File: config.mk
export PLATFORM = asap7
export DESIGN_NAME = hazard_ctrl
export DESIGN_NICKNAME = d
export VERILOG_FILES = /design/src/rtl/hazard_ctrl.sv
export SDC_FILE = /design/constraint.sdc
export NUM_CORES = 1
export LEC_CHECK = 0
export ABC_AREA = 1
export BUFFER_PORTS_ARGS = -buffer_cell BUFx2_ASAP7_75t_R
export CELL_PAD_IN_SITES_DETAIL_PLACEMENT = 1
export CELL_PAD_IN_SITES_GLOBAL_PLACEMENT = 2
export CORE_ASPECT_RATIO = 0.75
export CORE_MARGIN = 1
export CORE_UTILIZATION = 21
export CORNER = BC
export CTS_CLUSTER_SIZE = 14
export DETAILED_ROUTE_END_ITERATION = 12
export MAX_ROUTING_LAYER = M5
export PLACE_DENSITY = 0.79
export SLEW_MARGIN = 20
export SYNTH_ARGS = -nofsm -noshare
export SYNTH_HDL_FRONTEND = slang
export SYNTH_SLANG_ARGS = --single-unit
File: constraint.sdc
# times in ps, capacitances in fF
create_clock -name clk -period 175 [get_ports clk]
set_input_delay 35 -clock clk [delete_from_list [all_inputs] [get_ports clk]]
set_output_delay 35 -clock clk [all_outputs]
set_load 5 [all_outputs]
File: src/rtl/hazard_ctrl.sv
// -----------------------------------------------------------------------------
// hazard_ctrl
//
// Hazard controller sitting on the consumer side of the ID/EX pipeline
// register. It looks at the ID/EX control fields and the IF/ID source
// registers and drives stall/flush/bubble controls back into PC, IF/ID and
// ID/EX. Load-use hazards stall the front end; EX-stage redirects (taken
// branch or jump) flush IF/ID and bubble ID/EX. A two-state FSM stretches
// load-use stalls to LOAD_STALL_CYCLES cycles for multi-cycle data memory.
//
// Control outputs are Mealy (state + current inputs) so a hazard is stalled
// in the same cycle it is seen.
//
// Optional feature: define HAZARD_PERF_CNT_EN to build the saturating
// stall_count / flush_count performance counters. Without it both outputs
// are tied to zero and no counter flops exist.
//
// Parameters:
//   LOAD_STALL_CYCLES  stall cycles per load-use hazard (1..15)
//   CNT_W              performance counter width
//
// Ports:
//   clk, rst            clock, asynchronous active-high reset
//   ifid_valid          IF/ID holds a real instruction
//   ifid_rs, ifid_rt    source registers of the instruction in ID
//   ifid_uses_rt        ID instruction reads rt
//   idex_memread        ID/EX instruction is a load
//   idex_regrt          load destination register in ID/EX
//   idex_branch         ID/EX instruction is a branch
//   idex_jump           ID/EX instruction is a jump
//   branch_taken        EX branch comparison result
//   pc_write            PC load enable
//   ifid_write          IF/ID load enable
//   ifid_flush          load a NOP into IF/ID
//   idex_bubble         zero ID/EX control bits on next load
//   stalling            FSM is in STALL
//   stall_count         hazard stall cycles since reset (saturating)
//   flush_count         redirect flushes since reset (saturating)
//
// State table:
//   state | meaning
//   RUN   | normal issue; single-cycle stalls and redirects handled here
//   STALL | extended load-use stall, scnt counts remaining cycles
// -----------------------------------------------------------------------------
module hazard_ctrl #(
  parameter int LOAD_STALL_CYCLES = 1,
  parameter int CNT_W             = 16
) (
  input  logic             clk,
  input  logic             rst,
  input  logic             ifid_valid,
  input  logic [4:0]       ifid_rs,
  input  logic [4:0]       ifid_rt,
  input  logic             ifid_uses_rt,
  input  logic             idex_memread,
  input  logic [4:0]       idex_regrt,
  input  logic             idex_branch,
  input  logic             idex_jump,
  input  logic             branch_taken,
  output logic             pc_write,
  output logic             ifid_write,
  output logic             ifid_flush,
  output logic             idex_bubble,
  output logic             stalling,
  output logic [CNT_W-1:0] stall_count,
  output logic [CNT_W-1:0] flush_count
);

  typedef enum logic {
    RUN   = 1'b0,
    STALL = 1'b1
  } state_t;

  // The first stall cycle is spent in RUN, so STALL covers the remainder.
  localparam logic [3:0] SCNT_INIT = 4'(LOAD_STALL_CYCLES - 1);

  state_t     state;
  logic [3:0] scnt;
  logic       load_use;
  logic       redirect;

  always_comb begin
    load_use = ifid_valid & idex_memread & (idex_regrt != 5'd0) &
               ((idex_regrt == ifid_rs) |
                (ifid_uses_rt & (idex_regrt == ifid_rt)));
    redirect = idex_jump | (idex_branch & branch_taken);
  end

  // Mealy control outputs. Reset forces a flushed, frozen front end.
  always_comb begin
    pc_write    = 1'b1;
    ifid_write  = 1'b1;
    ifid_flush  = 1'b0;
    idex_bubble = 1'b0;
    if (rst) begin
      pc_write    = 1'b0;
      ifid_write  = 1'b0;
      ifid_flush  = 1'b1;
      idex_bubble = 1'b1;
    end else if (redirect) begin
      // Redirect wins over any stall, including an extended one in STALL.
      ifid_flush  = 1'b1;
      idex_bubble = 1'b1;
    end else if ((state == STALL) || load_use) begin
      pc_write    = 1'b0;
      ifid_write  = 1'b0;
      idex_bubble = 1'b1;
    end
  end

  assign stalling = (state == STALL);

  always_ff @(posedge clk or posedge rst) begin
    if (rst) begin
      state <= RUN;
      scnt  <= 4'd0;
    end else begin
      case (state)
        RUN: begin
          if (!redirect && load_use && (LOAD_STALL_CYCLES > 1)) begin
            state <= STALL;
            scnt  <= SCNT_INIT;
          end
        end
        STALL: begin
          if (redirect) begin
            state <= RUN;
            scnt  <= 4'd0;
          end else begin
            if (scnt == 4'd1) begin
              state <= RUN;
            end
            scnt <= scnt - 4'd1;
          end
        end
        default: begin
          state <= RUN;
          scnt  <= 4'd0;
        end
      endcase
    end
  end

`ifdef HAZARD_PERF_CNT_EN
  localparam logic [CNT_W-1:0] CNT_MAX = '1;

  always_ff @(posedge clk or posedge rst) begin
    if (rst) begin
      stall_count <= '0;
      flush_count <= '0;
    end else begin
      if (!pc_write && (stall_count != CNT_MAX)) begin
        stall_count <= stall_count + CNT_W'(1);
      end
      if (ifid_flush && (flush_count != CNT_MAX)) begin
        flush_count <= flush_count + CNT_W'(1);
      end
    end
  end
`else
  assign stall_count = '0;
  assign flush_count = '0;
`endif

endmodule

# Yosys cells after proc, flatten, opt, wreduce, memory -nomap -nowiden
# Cells that the tools add are included.
totals:
  memories: 0
  regBits: 5
  elab_cells: 27
  ramBits: 0
  mem_bits_ro: 0
  latchBits: 0
classes:
  reduce_logical: 2
  order_cmp: 0
  n_shift: 0
  add_sub_neg: 1
  bitwise_logic: 7
  muxes: 12
  div_mod_pow: 0
  n_eq_ne: 3
  multipliers: 0
op_table:
  columns: ["cell", "n"]
  rows:
  - ["two-way mux 1 bit", 11]
  - ["equality test 5 bit", 2]
  - ["AND 1 bit", 5]
  - ["nonzero test 5 bit", 1]
  - ["equality test 4 x 1 -> 1 bit, second input constant", 1]
  - ["two-way mux 4 bit", 1]
  - ["subtractor 4 x 1 -> 4 bit, second input constant", 1]
  - ["OR 1 bit", 2]
  - ["logical OR 1 bit", 1]

# Longest topological paths before layout
# Gate-level depths: netlist (run 1).
depth:
  word_depth: 8
  depth_mapped: 7
  depth_no_buf: 6

# Worst setup path before layout (run 1)
# OpenSTA, ideal clock, no wires.
synth_timing:
  path_type: "input port to output port"
  startpoint: "in idex_regrt[4]"
  endpoint: "out pc_write"
  required_time_ps: 140.0
  slack_ps: -2.2
  stages: 7
  n_path_buf: 1
  t_arrival_ps: 142.2
  cell_sequence: "XNOR2x1 NAND2x1 NOR3x1 OAI21x1 NAND2x1 AOI21x1 BUFx2"
synth_via:
  elab_chain_cells: 8
  elab_cells_between_ends: 11
synth_rtl:
  columns: ["element", "line", "text"]
  rows:
  - ["start, declared", "56", "input logic [4:0] idex_regrt,"]
  - ["equality test 5 bit", "85", "(ifid_uses_rt & (idex_regrt == ifid_rt)));"]
  - ["AND 1 bit", "85", null]
  - ["OR 1 bit", "84", "((idex_regrt == ifid_rs) |"]
  - ["AND 1 bit (*)", "83", "load_use = ifid_valid & idex_memread & (idex_regrt != 5'd0) &"]
  - ["logical OR 1 bit (*)", "104", "end else if ((state == STALL) || load_use) begin"]
  - ["two-way mux 1 bit (*) (3 in a row)", null, null]
  - ["end, declared", "60", "output logic pc_write,"]
# Every way passes the cells marked *; elsewhere a longest branch is shown, timed or not.

# Final worst setup path (run 1)
layout_timing:
  startpoint: "in idex_regrt[4]"
  endpoint: "out ifid_write"
layout_via:
  elab_chain_cells: 8
  elab_cells_between_ends: 11
layout_rtl:
  columns: ["element", "line", "text"]
  rows:
  - ["equality test 5 bit", "85", null]
  - ["AND 1 bit", "85", null]
  - ["OR 1 bit", "84", null]
  - ["AND 1 bit (*)", "83", null]
  - ["logical OR 1 bit (*)", "104", null]
  - ["two-way mux 1 bit (*)", "104", null]
  - ["two-way mux 1 bit (*)", "100", "end else if (redirect) begin"]
  - ["two-way mux 1 bit (*)", "95", "if (rst) begin"]
  - ["end, declared", "61", "output logic ifid_write,"]
# Marks and branches as above.

==> results of run 1 <==
==> metrics by stage <==
| step | hold WS (ps) | cells | util, % |
|---|---|---|---|
| final | 22.9 | 165 | 30.3 |
| after detailed placement | 48.9 | 160 | 27.5 |
| after global routing | 24.0 | 165 | 30.3 |
| after CTS | 22.9 | 164 | 29.5 |
| after floorplan | 32.7 | 123 | - |
| after global placement | 48.5 | 160 | 27.5 |
==> report_power, final <==
| part | internal [mW] | switching, mW | total (mW) |
|---|---|---|---|
| clock | 0.0299 | 0.0175 | 0.0474 |
| sequential | 0.0282 | 0.000867 | 0.0291 |
| combinational | 0.0328 | 0.0550 | 0.0878 |
==> cell families (layout without fill, tap and decap cells) <==
kind of cell,Yosys count,in the layout,synth area share (%)
AND/OR/NAND/NOR,22,22,23.4
other,2,37,0.889
XOR/XNOR,11,11,19.4
flip-flops,5,5,19.3
buffers and inverters,41,41,29.0
AO/OA/AOI/OAI,7,7,8.00
==> cell usage after synthesis (2+ instances only) <==
master       count  area share (%)
NOR2x1           3             2.7
XNOR2x1          9              16
BUFx2           33              24
AND3x1           3             2.7
DFFASRHQNx1      5              19
INVx1            7             3.1
AO21x1           2             1.8
AOI21x1          3             3.6
AND2x2           2             1.8
NAND2x1          7             6.2
NOR3x1           3             4.9
==> final timing paths <==
check                               from    endpoint  cells after the start
max reg2reg                     stalling     scnt[3]                      5
min in group clk               idex_jump    stalling                      4
max                        idex_regrt[4]  ifid_write                      8
max in group asynchronous            rst     scnt[2]                      3
min reg2reg                      scnt[3]     scnt[3]                      2
min                                  rst     scnt[3]                      3
==> flip-flops by register name, summed over array words and instances, names as in the netlist <==
name      count
stalling      1
scnt          4
==> cell type report <==
class,count,area (sq um)
clock buffers,4,0.292
repair buffers,30,2.99
tie cells,37,1.62
multi-input cells,40,5.13
inverters,7,0.306
flip-flops and latches,5,1.90
well taps,42,1.22
fillers,274,30.9
==> metal layers <==
metal  routed length [um]  part of all wire [%]  GRT usage (%)  vias to the layer above
M7                      0                     0              -                        -
M3                     90                    38           5.95                       69
M6                      0                     0              -                        0
M4                     26                    11           1.34                       38
M2                     79                    33           7.08                      331
M1                      -                     -              -                      253
M5                     42                    18           4.54                        0
==> worst reg2reg max path, delay by kind of cell, from the launching register on <==
kind                   cells  stage delay (ps)
AND/OR/NAND/NOR            3               49
XOR/XNOR                   1                9
buffers and inverters      1               23
flip-flops                 1               57
==> repair_timing <==
| action | CTS | global route |
|---|---|---|
| pin swaps | 13 | 4 |
| setup buffers | 0 | 1 |
| gates cloned | 0 | 0 |
| resized for setup | 19 | 4 |
| endpoints found under the setup margin | 3 | 3 |
==> impl_metrics.env, run 1 <==
export IMPL_cts_buffer_depth=2
export IMPL_cp_buffers_inverters=2
export IMPL_setup_worst_path_end_class="output port"
export IMPL_io_buffers=27
export IMPL_synthesis_area_sq_um=9.84
export IMPL_skew_ps=1.07
export IMPL_max_stage_delay_ps=18
export IMPL_crit_family="simple AND/OR/NAND/NOR gates"
export IMPL_vias_per_cell=4.19
export IMPL_area_growth_syn_to_layout_pct=36.7
export IMPL_syn_inst=88
export IMPL_yosysSeqAreaShare_pct=19.3
export IMPL_routabilityCongestion=0.553
export IMPL_rsz0062_at_grt="yes"
export IMPL_yosysUniqueCellTypes=22
export IMPL_worstMarginPinSlew_ps=45.2
export IMPL_drive_above_1_share_pct=33.3
export IMPL_ys_ff_latch=5
export IMPL_nets=147
export IMPL_antenna_cells=0
export IMPL_holdCritPathClass="in2async"
export IMPL_ctsRootBufferMaster="BUFx2"
export IMPL_violations="setup timing"
export IMPL_synthArstFlopShare_pct=100
export IMPL_track_usage_pct=4.86
export IMPL_via_count=691
export IMPL_grt_max_degree=8
export IMPL_reg2reg_slack_ps=23
export IMPL_outcome="complete, but fails checks"
export IMPL_core_area_sq_um=44.4
export IMPL_clk_latency_ps=26
export IMPL_dp_hpwl_um=203
export IMPL_first_pass_iters=2
export IMPL_cp_cell_sequence="BUFx4f -> XNOR2x1 -> NAND2x1 -> NOR3x1 -> OAI21x1 -> NAND2x1 -> AOI21x1 -> BUFx3"
export IMPL_overflow=0
export IMPL_detail_route_wl_per_cell_um=1.44
export IMPL_fin_area_sq_um=13.5
export IMPL_layout_min_cycle_time_ps=182
export IMPL_ys_flop_type="DFFASRHQNx1"
export IMPL_fmax_mhz=5490
export IMPL_crit_required_ps=140
export IMPL_drc=0
export IMPL_dr_first_iter_drc_count=10
export IMPL_mostFrequentLayoutCells="32 x TIELOx1, 21 x BUFx2, 9 x XNOR2x1"
export IMPL_initial_core_util_pct=22.2
export IMPL_die_x_um=9.90
export IMPL_syn_mean_instance_area_sq_um=0.112
export IMPL_dpl_cell_area_sq_um=12.2
export IMPL_maxCapViolCount=0
export IMPL_clk_pin_slew_ps=9
export IMPL_fp_row_count=21
export IMPL_p_total_mw=0.164
export IMPL_grt_pass1_wl_um=356
export IMPL_finalSetupTns_ps=-14.3
export IMPL_wl_um=238
export IMPL_crit_slowest_cell="BUFx3"
export IMPL_final_common_cell="TIELOx1"
export IMPL_power_per_cell_area_mw_per_mm2=12200
export IMPL_finalCritPeriodShare_pct=104
export IMPL_pin_count=60
export IMPL_slew_headroom_pct=85.9
export IMPL_cpMostUsedCell="NAND2x1"
export IMPL_cts_tree="built"
export IMPL_dp_worst_setup_slack_ps=-14.4
export IMPL_h_tree_depth=1
export IMPL_grt_pass1_vias=802
export IMPL_setup_slack_ps=-7.15
export IMPL_antenna_left=0
export IMPL_tritoncts_num_buffers=3
export IMPL_crit_type="in2out"
export IMPL_finalSetupViolations=2
export IMPL_die_area_sq_um=78.5
export IMPL_hold_viol=0
export IMPL_slew_violations=0
export IMPL_crit_arrival_ps=147
export IMPL_die_h_um=7.93
export IMPL_leakagePower_nw=7.00
export IMPL_cts_hold_buf=0
export IMPL_clock_sinks=5
export IMPL_synth_warning_count=1
export IMPL_crit_fanout=3
export IMPL_start_kind="primary input"
export IMPL_peakVddDrop_mv=1.90
No activity file was read; power rests on OpenSTA's default activity.
==> run 2: changes to the inputs <==
--- a/config.mk
+++ b/config.mk
@@ -5,7 +5,6 @@
 export SDC_FILE = /design/constraint.sdc
 export NUM_CORES = 1
 export LEC_CHECK = 0
-export ABC_AREA = 1
 export BUFFER_PORTS_ARGS = -buffer_cell BUFx2_ASAP7_75t_R
 export CELL_PAD_IN_SITES_DETAIL_PLACEMENT = 1
 export CELL_PAD_IN_SITES_GLOBAL_PLACEMENT = 2
@@ -13,10 +12,11 @@
 export CORE_MARGIN = 1
 export CORE_UTILIZATION = 21
 export CORNER = BC
+export CTS_BUF_LIST = BUFx16f_ASAP7_75t_R
 export CTS_CLUSTER_SIZE = 14
 export DETAILED_ROUTE_END_ITERATION = 12
 export MAX_ROUTING_LAYER = M5
-export PLACE_DENSITY = 0.79
+export PLACE_DENSITY = 0.81
 export SLEW_MARGIN = 20
 export SYNTH_ARGS = -nofsm -noshare
 export SYNTH_HDL_FRONTEND = slang
==> impl_metrics.env, run 2 <==
export IMPL_outcome="complete, but fails checks"
export IMPL_violations="setup timing"
export IMPL_layout_min_cycle_time_ps=176
export IMPL_detail_route_wl_per_cell_um=1.38
export IMPL_ys_ff_latch=5
export IMPL_startpoint="ifid_rs[2]"
export IMPL_routabilityCongestion=0.620
export IMPL_crit_arrival_ps=141
export IMPL_nets=144
export IMPL_h_tree_depth=1
export IMPL_switchingPower_mw=0.0852
export IMPL_mostFrequentLayoutCells="32 x TIELOx1, 10 x BUFx2, 9 x BUFx3"
export IMPL_grt_pass1_wl_um=352
export IMPL_peakVddDrop_mv=7.79
export IMPL_p_clk_share_pct=60.0
export IMPL_track_usage_pct=5.02
export IMPL_route_m3_wl_um=100
export IMPL_power_per_cell_area_mw_per_mm2=22600
export IMPL_grt_max_degree=7
export IMPL_crit_fanout=2
export IMPL_power_frac_seq_pct=12.1
export IMPL_clk_pin_slew_ps=5
export IMPL_finalSetupViolations=2
export IMPL_holdCritPathClass="in2async"
export IMPL_synthArstFlopShare_pct=100
export IMPL_synth_warning_count=1
export IMPL_synth_most_common_cell="BUFx2"
export IMPL_syn_inst=83
export IMPL_syn_mean_instance_area_sq_um=0.112
export IMPL_crit_type="in2out"
export IMPL_start_kind="primary input"
export IMPL_core_area_sq_um=43.2
export IMPL_hold_viol=0
export IMPL_dr_first_iter_drc_count=1
export IMPL_multi_input_area_sq_um=4.64
export IMPL_wl_um=223
export IMPL_leakagePower_nw=8.33
export IMPL_seq_area_sq_um=1.90
export IMPL_switching_share_pct=27.0
export IMPL_fp_row_count=21
export IMPL_clk_latency_ps=26
export IMPL_io_buffers=27
export IMPL_largest_reg_flops=4
export IMPL_m2_length_um=65
export IMPL_ctsRootBufferMaster="BUFx16f"
export IMPL_via_count=699
export IMPL_skew_ps=0.814
export IMPL_crit_required_ps=140
export IMPL_fillers=272
export IMPL_timing_hold_ws_ps=19.4
export IMPL_cts_hold_buf=0
export IMPL_first_pass_iters=2
export IMPL_cellInternalPower_mw=0.231
export IMPL_pin_count=60
export IMPL_antenna_cells=0
export IMPL_final_common_cell="TIELOx1"
export IMPL_combinationalPowerShare_pct=27.9
export IMPL_final_cell_count_no_fill=162
export IMPL_synth_area_leader_cell="BUFx2"
export IMPL_regMostFlops="scnt"
export IMPL_setup_worst_path_end_class="output port"
export IMPL_die_x_um=9.67
export IMPL_slew_headroom_pct=86.8
export IMPL_worstMarginPinSlew_ps=42.2
export IMPL_maxCapViolCount=0
export IMPL_drc=0
export IMPL_clock_sinks=5
export IMPL_slew_violations=0
export IMPL_synth_area_top_cells="BUFx2 26%, DFFASRHQNx1 20%, XNOR2x2 12%, XNOR2x1 5.7%, AO21x1 4.7%"
export IMPL_synth_top_area_share_pct=26.0
export IMPL_initial_core_util_pct=21.4
export IMPL_rsz0062_at_grt="yes"
export IMPL_r2r_start="scnt[0]"
export IMPL_area_growth_syn_to_layout_pct=51.2
export IMPL_dp_hpwl_um=209
export IMPL_synthesis_area_sq_um=9.26
export IMPL_cts_buffer_depth=2
export IMPL_antenna_left=0
export IMPL_setup_slack_ps=-1.18
export IMPL_die_h_um=7.75
export IMPL_finalCritPeriodShare_pct=101
export IMPL_dp_cells=157
export IMPL_overflow=0
export IMPL_drive_above_1_share_pct=41.7
export IMPL_yosysUniqueCellTypes=24
export IMPL_wl_m4_um=34
export IMPL_vias_per_cell=4.31
export IMPL_ys_flop_type="DFFASRHQNx1"
export IMPL_yosysSeqAreaShare_pct=20.5
export IMPL_cts_tree="built"
export IMPL_grt_pass1_vias=834
export IMPL_die_area_sq_um=74.9
export IMPL_fmax_mhz=5680
export IMPL_tritoncts_num_buffers=3
export IMPL_synth_common_cells="33 x BUFx2, 7 x XNOR2x2, 5 x AO21x1, 5 x DFFASRHQNx1, 4 x INVx1"
[run 2: cell count changes in the layout (fill, tap and decap cells not counted), sizes merged, moves of 2 or more]
cell   delta
AO21      +5
NAND2     -4
AOI21     -3
NOR2      -3
NOR3      -3
AND4      +2
OR2       +2
XOR2      -2
[run 2: layout make-up]
type / instances / share of cell area [%]
sequential: 5 / 13.5
clock buffer: 3 / 6.88
multi-input combinational: 38 / 33.1
inverter: 5 / 1.67
tie: 37 / 11.6
tap: 42 / 8.75
timing repair buffer: 31 / 24.2
clock inverter: 1 / 0.313
[run 2: path summary, 6_finish.rpt]
| path | slack [ps] | cells after the start | to |
|---|---|---|---|
| min | 19 | 2 | scnt[3] |
| max reg2reg | 41 | 3 | scnt[3] |
| min in group clk | 45 | 1 | scnt[2] |
| min reg2reg | 45 | 1 | scnt[2] |
| max in group asynchronous | 145 | 2 | stalling |
| max | -1 | 6 | pc_write |
[run 2: repair_timing]
item | CTS | global route
pin swaps | 11 | 7
setup buffers | 1 | 0
resized for setup | 33 | 6
setup endpoints to repair | 3 | 3
[run 2: logic make-up after synthesis]
kind of cell,after synthesis,synth area share [%]
buf+inv,38,28.5
simple gates,16,18.0
compound gates,12,14.3
xor+xnor,10,17.8
flops,5,20.5
other cells,2,0.945
[run 2: power by group through the flow]
stage | registers, mW | clock network (mW) | logic [mW]
CTS | 0.0383 | 0.191 | 0.0858
finish | 0.0383 | 0.190 | 0.0881
global placement | 0.0385 | 0 | 0.0775
floorplan | 0.0382 | 0 | 0.0748
global route | 0.0385 | 0.193 | 0.0912
detailed placement | 0.0386 | 0 | 0.0784
[run 2: critical path, cell delays in order]
cell      delay [ps]
BUFx4f            10
XNOR2x2           20
AND5x2            25
AO21x2            14
AOI221x1          14
BUFx3             22
[run 2: stage by stage]
step	setup slack, ps	setup TNS [ps]	instance area [sq um]	util [%]	power (mW)
2_1_floorplan	-12.7	-12.7	10.8	-	0.113
3_3_place_gp	-10.0	-28.0	11.8	27.4	0.116
3_5_place_dp	-10.3	-29.0	11.8	27.4	0.117
4_1_cts	-2.41	-4.74	13.8	31.9	0.315
5_1_grt	-5.45	-11.0	14.0	32.4	0.323
6_report	-1.18	-2.28	14.0	32.4	0.316
[run 2: per-layer routing]
layer	part of all wire [%]	vias up	GRT usage, %
M3	45	70	7.37
M5	10	0	2.36
M4	15	35	3.74
M6	0	0	-
M1	-	273	-
M7	0	-	-
M2	29	321	5.71
==> run 3: changes to the inputs <==
--- a/config.mk
+++ b/config.mk
@@ -10,13 +10,13 @@
 export CELL_PAD_IN_SITES_GLOBAL_PLACEMENT = 2
 export CORE_ASPECT_RATIO = 0.75
 export CORE_MARGIN = 1
-export CORE_UTILIZATION = 21
+export CORE_UTILIZATION = 19
 export CORNER = BC
 export CTS_BUF_LIST = BUFx16f_ASAP7_75t_R
 export CTS_CLUSTER_SIZE = 14
 export DETAILED_ROUTE_END_ITERATION = 12
 export MAX_ROUTING_LAYER = M5
-export PLACE_DENSITY = 0.81
+export PLACE_DENSITY = 0.78
 export SLEW_MARGIN = 20
 export SYNTH_ARGS = -nofsm -noshare
 export SYNTH_HDL_FRONTEND = slang
==> constraint.sdc (replaced) <==
# times in ps, capacitances in fF
create_clock -name clk -period 160 [get_ports clk]
set_input_delay 32 -clock clk [delete_from_list [all_inputs] [get_ports clk]]
set_output_delay 32 -clock clk [all_outputs]
set_load 5 [all_outputs]
==> impl_metrics.env, run 3 (synthesis results as in run 2) <==
export IMPL_area_growth_syn_to_layout_pct=54.7
export IMPL_setup_slack_ps=-10.8
export IMPL_crit_type="in2out"
export IMPL_dp_cells=162
export IMPL_pin_count=60
export IMPL_grt_max_degree=7
export IMPL_track_usage_pct=4.74
export IMPL_wl_um=218
export IMPL_power_frac_seq_pct=11.4
export IMPL_cts_buffer_depth=2
export IMPL_ctsRootBufferMaster="BUFx16f"
export IMPL_layout_min_cycle_time_ps=171
export IMPL_cts_hold_buf=0
export IMPL_antenna_cells=0
export IMPL_clk_latency_ps=27
export IMPL_h_tree_depth=1
export IMPL_cp_buffers_inverters=2
export IMPL_violations="setup timing"
export IMPL_setup_worst_path_end_class="output port"
export IMPL_power_per_cell_area_mw_per_mm2=24300
export IMPL_regMostFlops="scnt"
export IMPL_crit_arrival_ps=139
export IMPL_fillers=281
export IMPL_switchingPower_mw=0.0931
export IMPL_switching_share_pct=26.7
export IMPL_reg2reg_slack_ps=34
export IMPL_hold_viol=0
export IMPL_dr_first_iter_drc_count=1
export IMPL_skew_ps=0.739
export IMPL_dp_hpwl_um=208
export IMPL_first_pass_iters=2
export IMPL_vias_per_cell=4.28
export IMPL_final_common_cell="TIELOx1"
export IMPL_crit_family="buffers and inverters"
export IMPL_initial_core_util_pct=19.5
export IMPL_antenna_left=0
export IMPL_drive_above_1_share_pct=42.6
export IMPL_cts_tree="built"
export IMPL_fmax_mhz=5860
export IMPL_peakVddDrop_mv=4.59
export IMPL_overflow=0
export IMPL_route_m3_wl_um=98
export IMPL_die_h_um=8.05
export IMPL_detail_route_wl_per_cell_um=1.31
export IMPL_drc=0
export IMPL_cts_setup_buffers=0
export IMPL_p_total_mw=0.348
export IMPL_grt_busiest_layer="M3"
export IMPL_finalSetupViolations=3
export IMPL_clock_sinks=5
export IMPL_mostFrequentLayoutCells="32 x TIELOx1, 12 x BUFx2, 12 x BUFx3"
export IMPL_rsz0062_at_grt="yes"
export IMPL_slew_headroom_pct=89.8
export IMPL_max_stage_delay_ps=25
export IMPL_die_area_sq_um=80.9
export IMPL_p_clk_share_pct=59.3
export IMPL_die_x_um=10.1
export IMPL_crit_slowest_cell="AND5x2"
export IMPL_io_buffers=27
export IMPL_cp_cell_sequence="BUFx12f -> XNOR2x2 -> AND5x2 -> AO21x2 -> AOI221x1 -> BUFx3"
export IMPL_via_count=710
export IMPL_leakagePower_nw=8.63
export IMPL_grt_use_m3_pct=7.10
export IMPL_m2_length_um=58
export IMPL_maxCapViolCount=0
export IMPL_outcome="complete, but fails checks"
export IMPL_final_cell_count_no_fill=166
export IMPL_crit_required_ps=128
export IMPL_tritoncts_num_buffers=3
export IMPL_crit_fanout=3
export IMPL_grt_pass1_vias=843
export IMPL_grt_pass1_wl_um=356
export IMPL_largest_reg_flops=4
export IMPL_cellInternalPower_mw=0.255
export IMPL_start_kind="primary input"
export IMPL_wl_m4_um=34
export IMPL_holdCritPathClass="in2async"
export IMPL_clk_pin_slew_ps=5
export IMPL_routabilityCongestion=0.574
export IMPL_nets=146
export IMPL_slew_violations=0
export IMPL_use_m2_pct=4.90
export IMPL_combinationalPowerShare_pct=29.3
export IMPL_use_m4_pct=2.95
export IMPL_core_area_sq_um=47.5
export IMPL_worstMarginPinSlew_ps=32.7
export IMPL_fp_row_count=22
export IMPL_finalCritPeriodShare_pct=107
run 3: cell types whose count changed in the layout (fill, tap and decap cells not counted):
cell     delta
BUFx12f     +2
BUFx2       +2
BUFx3       +3
BUFx4f      -2
BUFx6f      -3
run 3: stage by stage:
stage	setup TNS [ps]	cell area (sq um)	utilization [%]	setup WS, ps	hold WS [ps]
2_1_floorplan	-21.7	10.8	-	-21.7	29.8
3_3_place_gp	-55.1	12.2	25.6	-18.7	45.1
3_5_place_dp	-57.1	12.2	25.6	-19.8	45.7
4_1_cts	-37.1	13.8	29.1	-13.8	16.6
5_1_grt	-39.0	14.3	30.2	-14.3	17.4
6_report	-29.2	14.3	30.2	-10.8	16.6
run 3: path summary, 6_finish.rpt:
path                               start       end  depth (start not counted)
max                        idex_regrt[0]  pc_write                          6
min                                  rst   scnt[3]                          2
max reg2reg                      scnt[2]   scnt[3]                          3
min reg2reg                      scnt[2]   scnt[2]                          1
max in group asynchronous            rst   scnt[2]                          2
min in group clk                 scnt[2]   scnt[2]                          1
run 3: what timing repair did:
action | 4_1_cts | 5_1_grt
gates resized for setup | 26 | 9
setup endpoints to repair | 3 | 4
gates cloned | 0 | 0
pin swaps | 12 | 9
endpoints found under the hold margin | 0 | 0
run 3: area by class of cell:
cell class	count	area, sq um	area share [%]
inverter	5	0.233	1.63
timing repair buffer	33	3.65	25.5
multi-input combinational	38	4.64	32.4
tie	37	1.62	11.3
clock buffer	3	0.962	6.72
sequential	5	1.90	13.2
clock inverter	1	0.0437	0.305
tap	44	1.28	8.96
run 3: power by group through the flow:
stage	sequential [mW]	combinational, mW	clock, mW
global route	0.0397	0.106	0.212
global placement	0.0398	0.0900	0
floorplan	0.0418	0.0818	0
CTS	0.0396	0.0976	0.208
finish	0.0396	0.102	0.207
detailed placement	0.0399	0.0908	0
run 3: metal layers:
metal	up-vias	part of all wire, %
M2	332	27
M4	32	16
M1	275	-
M7	-	0
M3	71	45
M5	0	12
M6	0	0
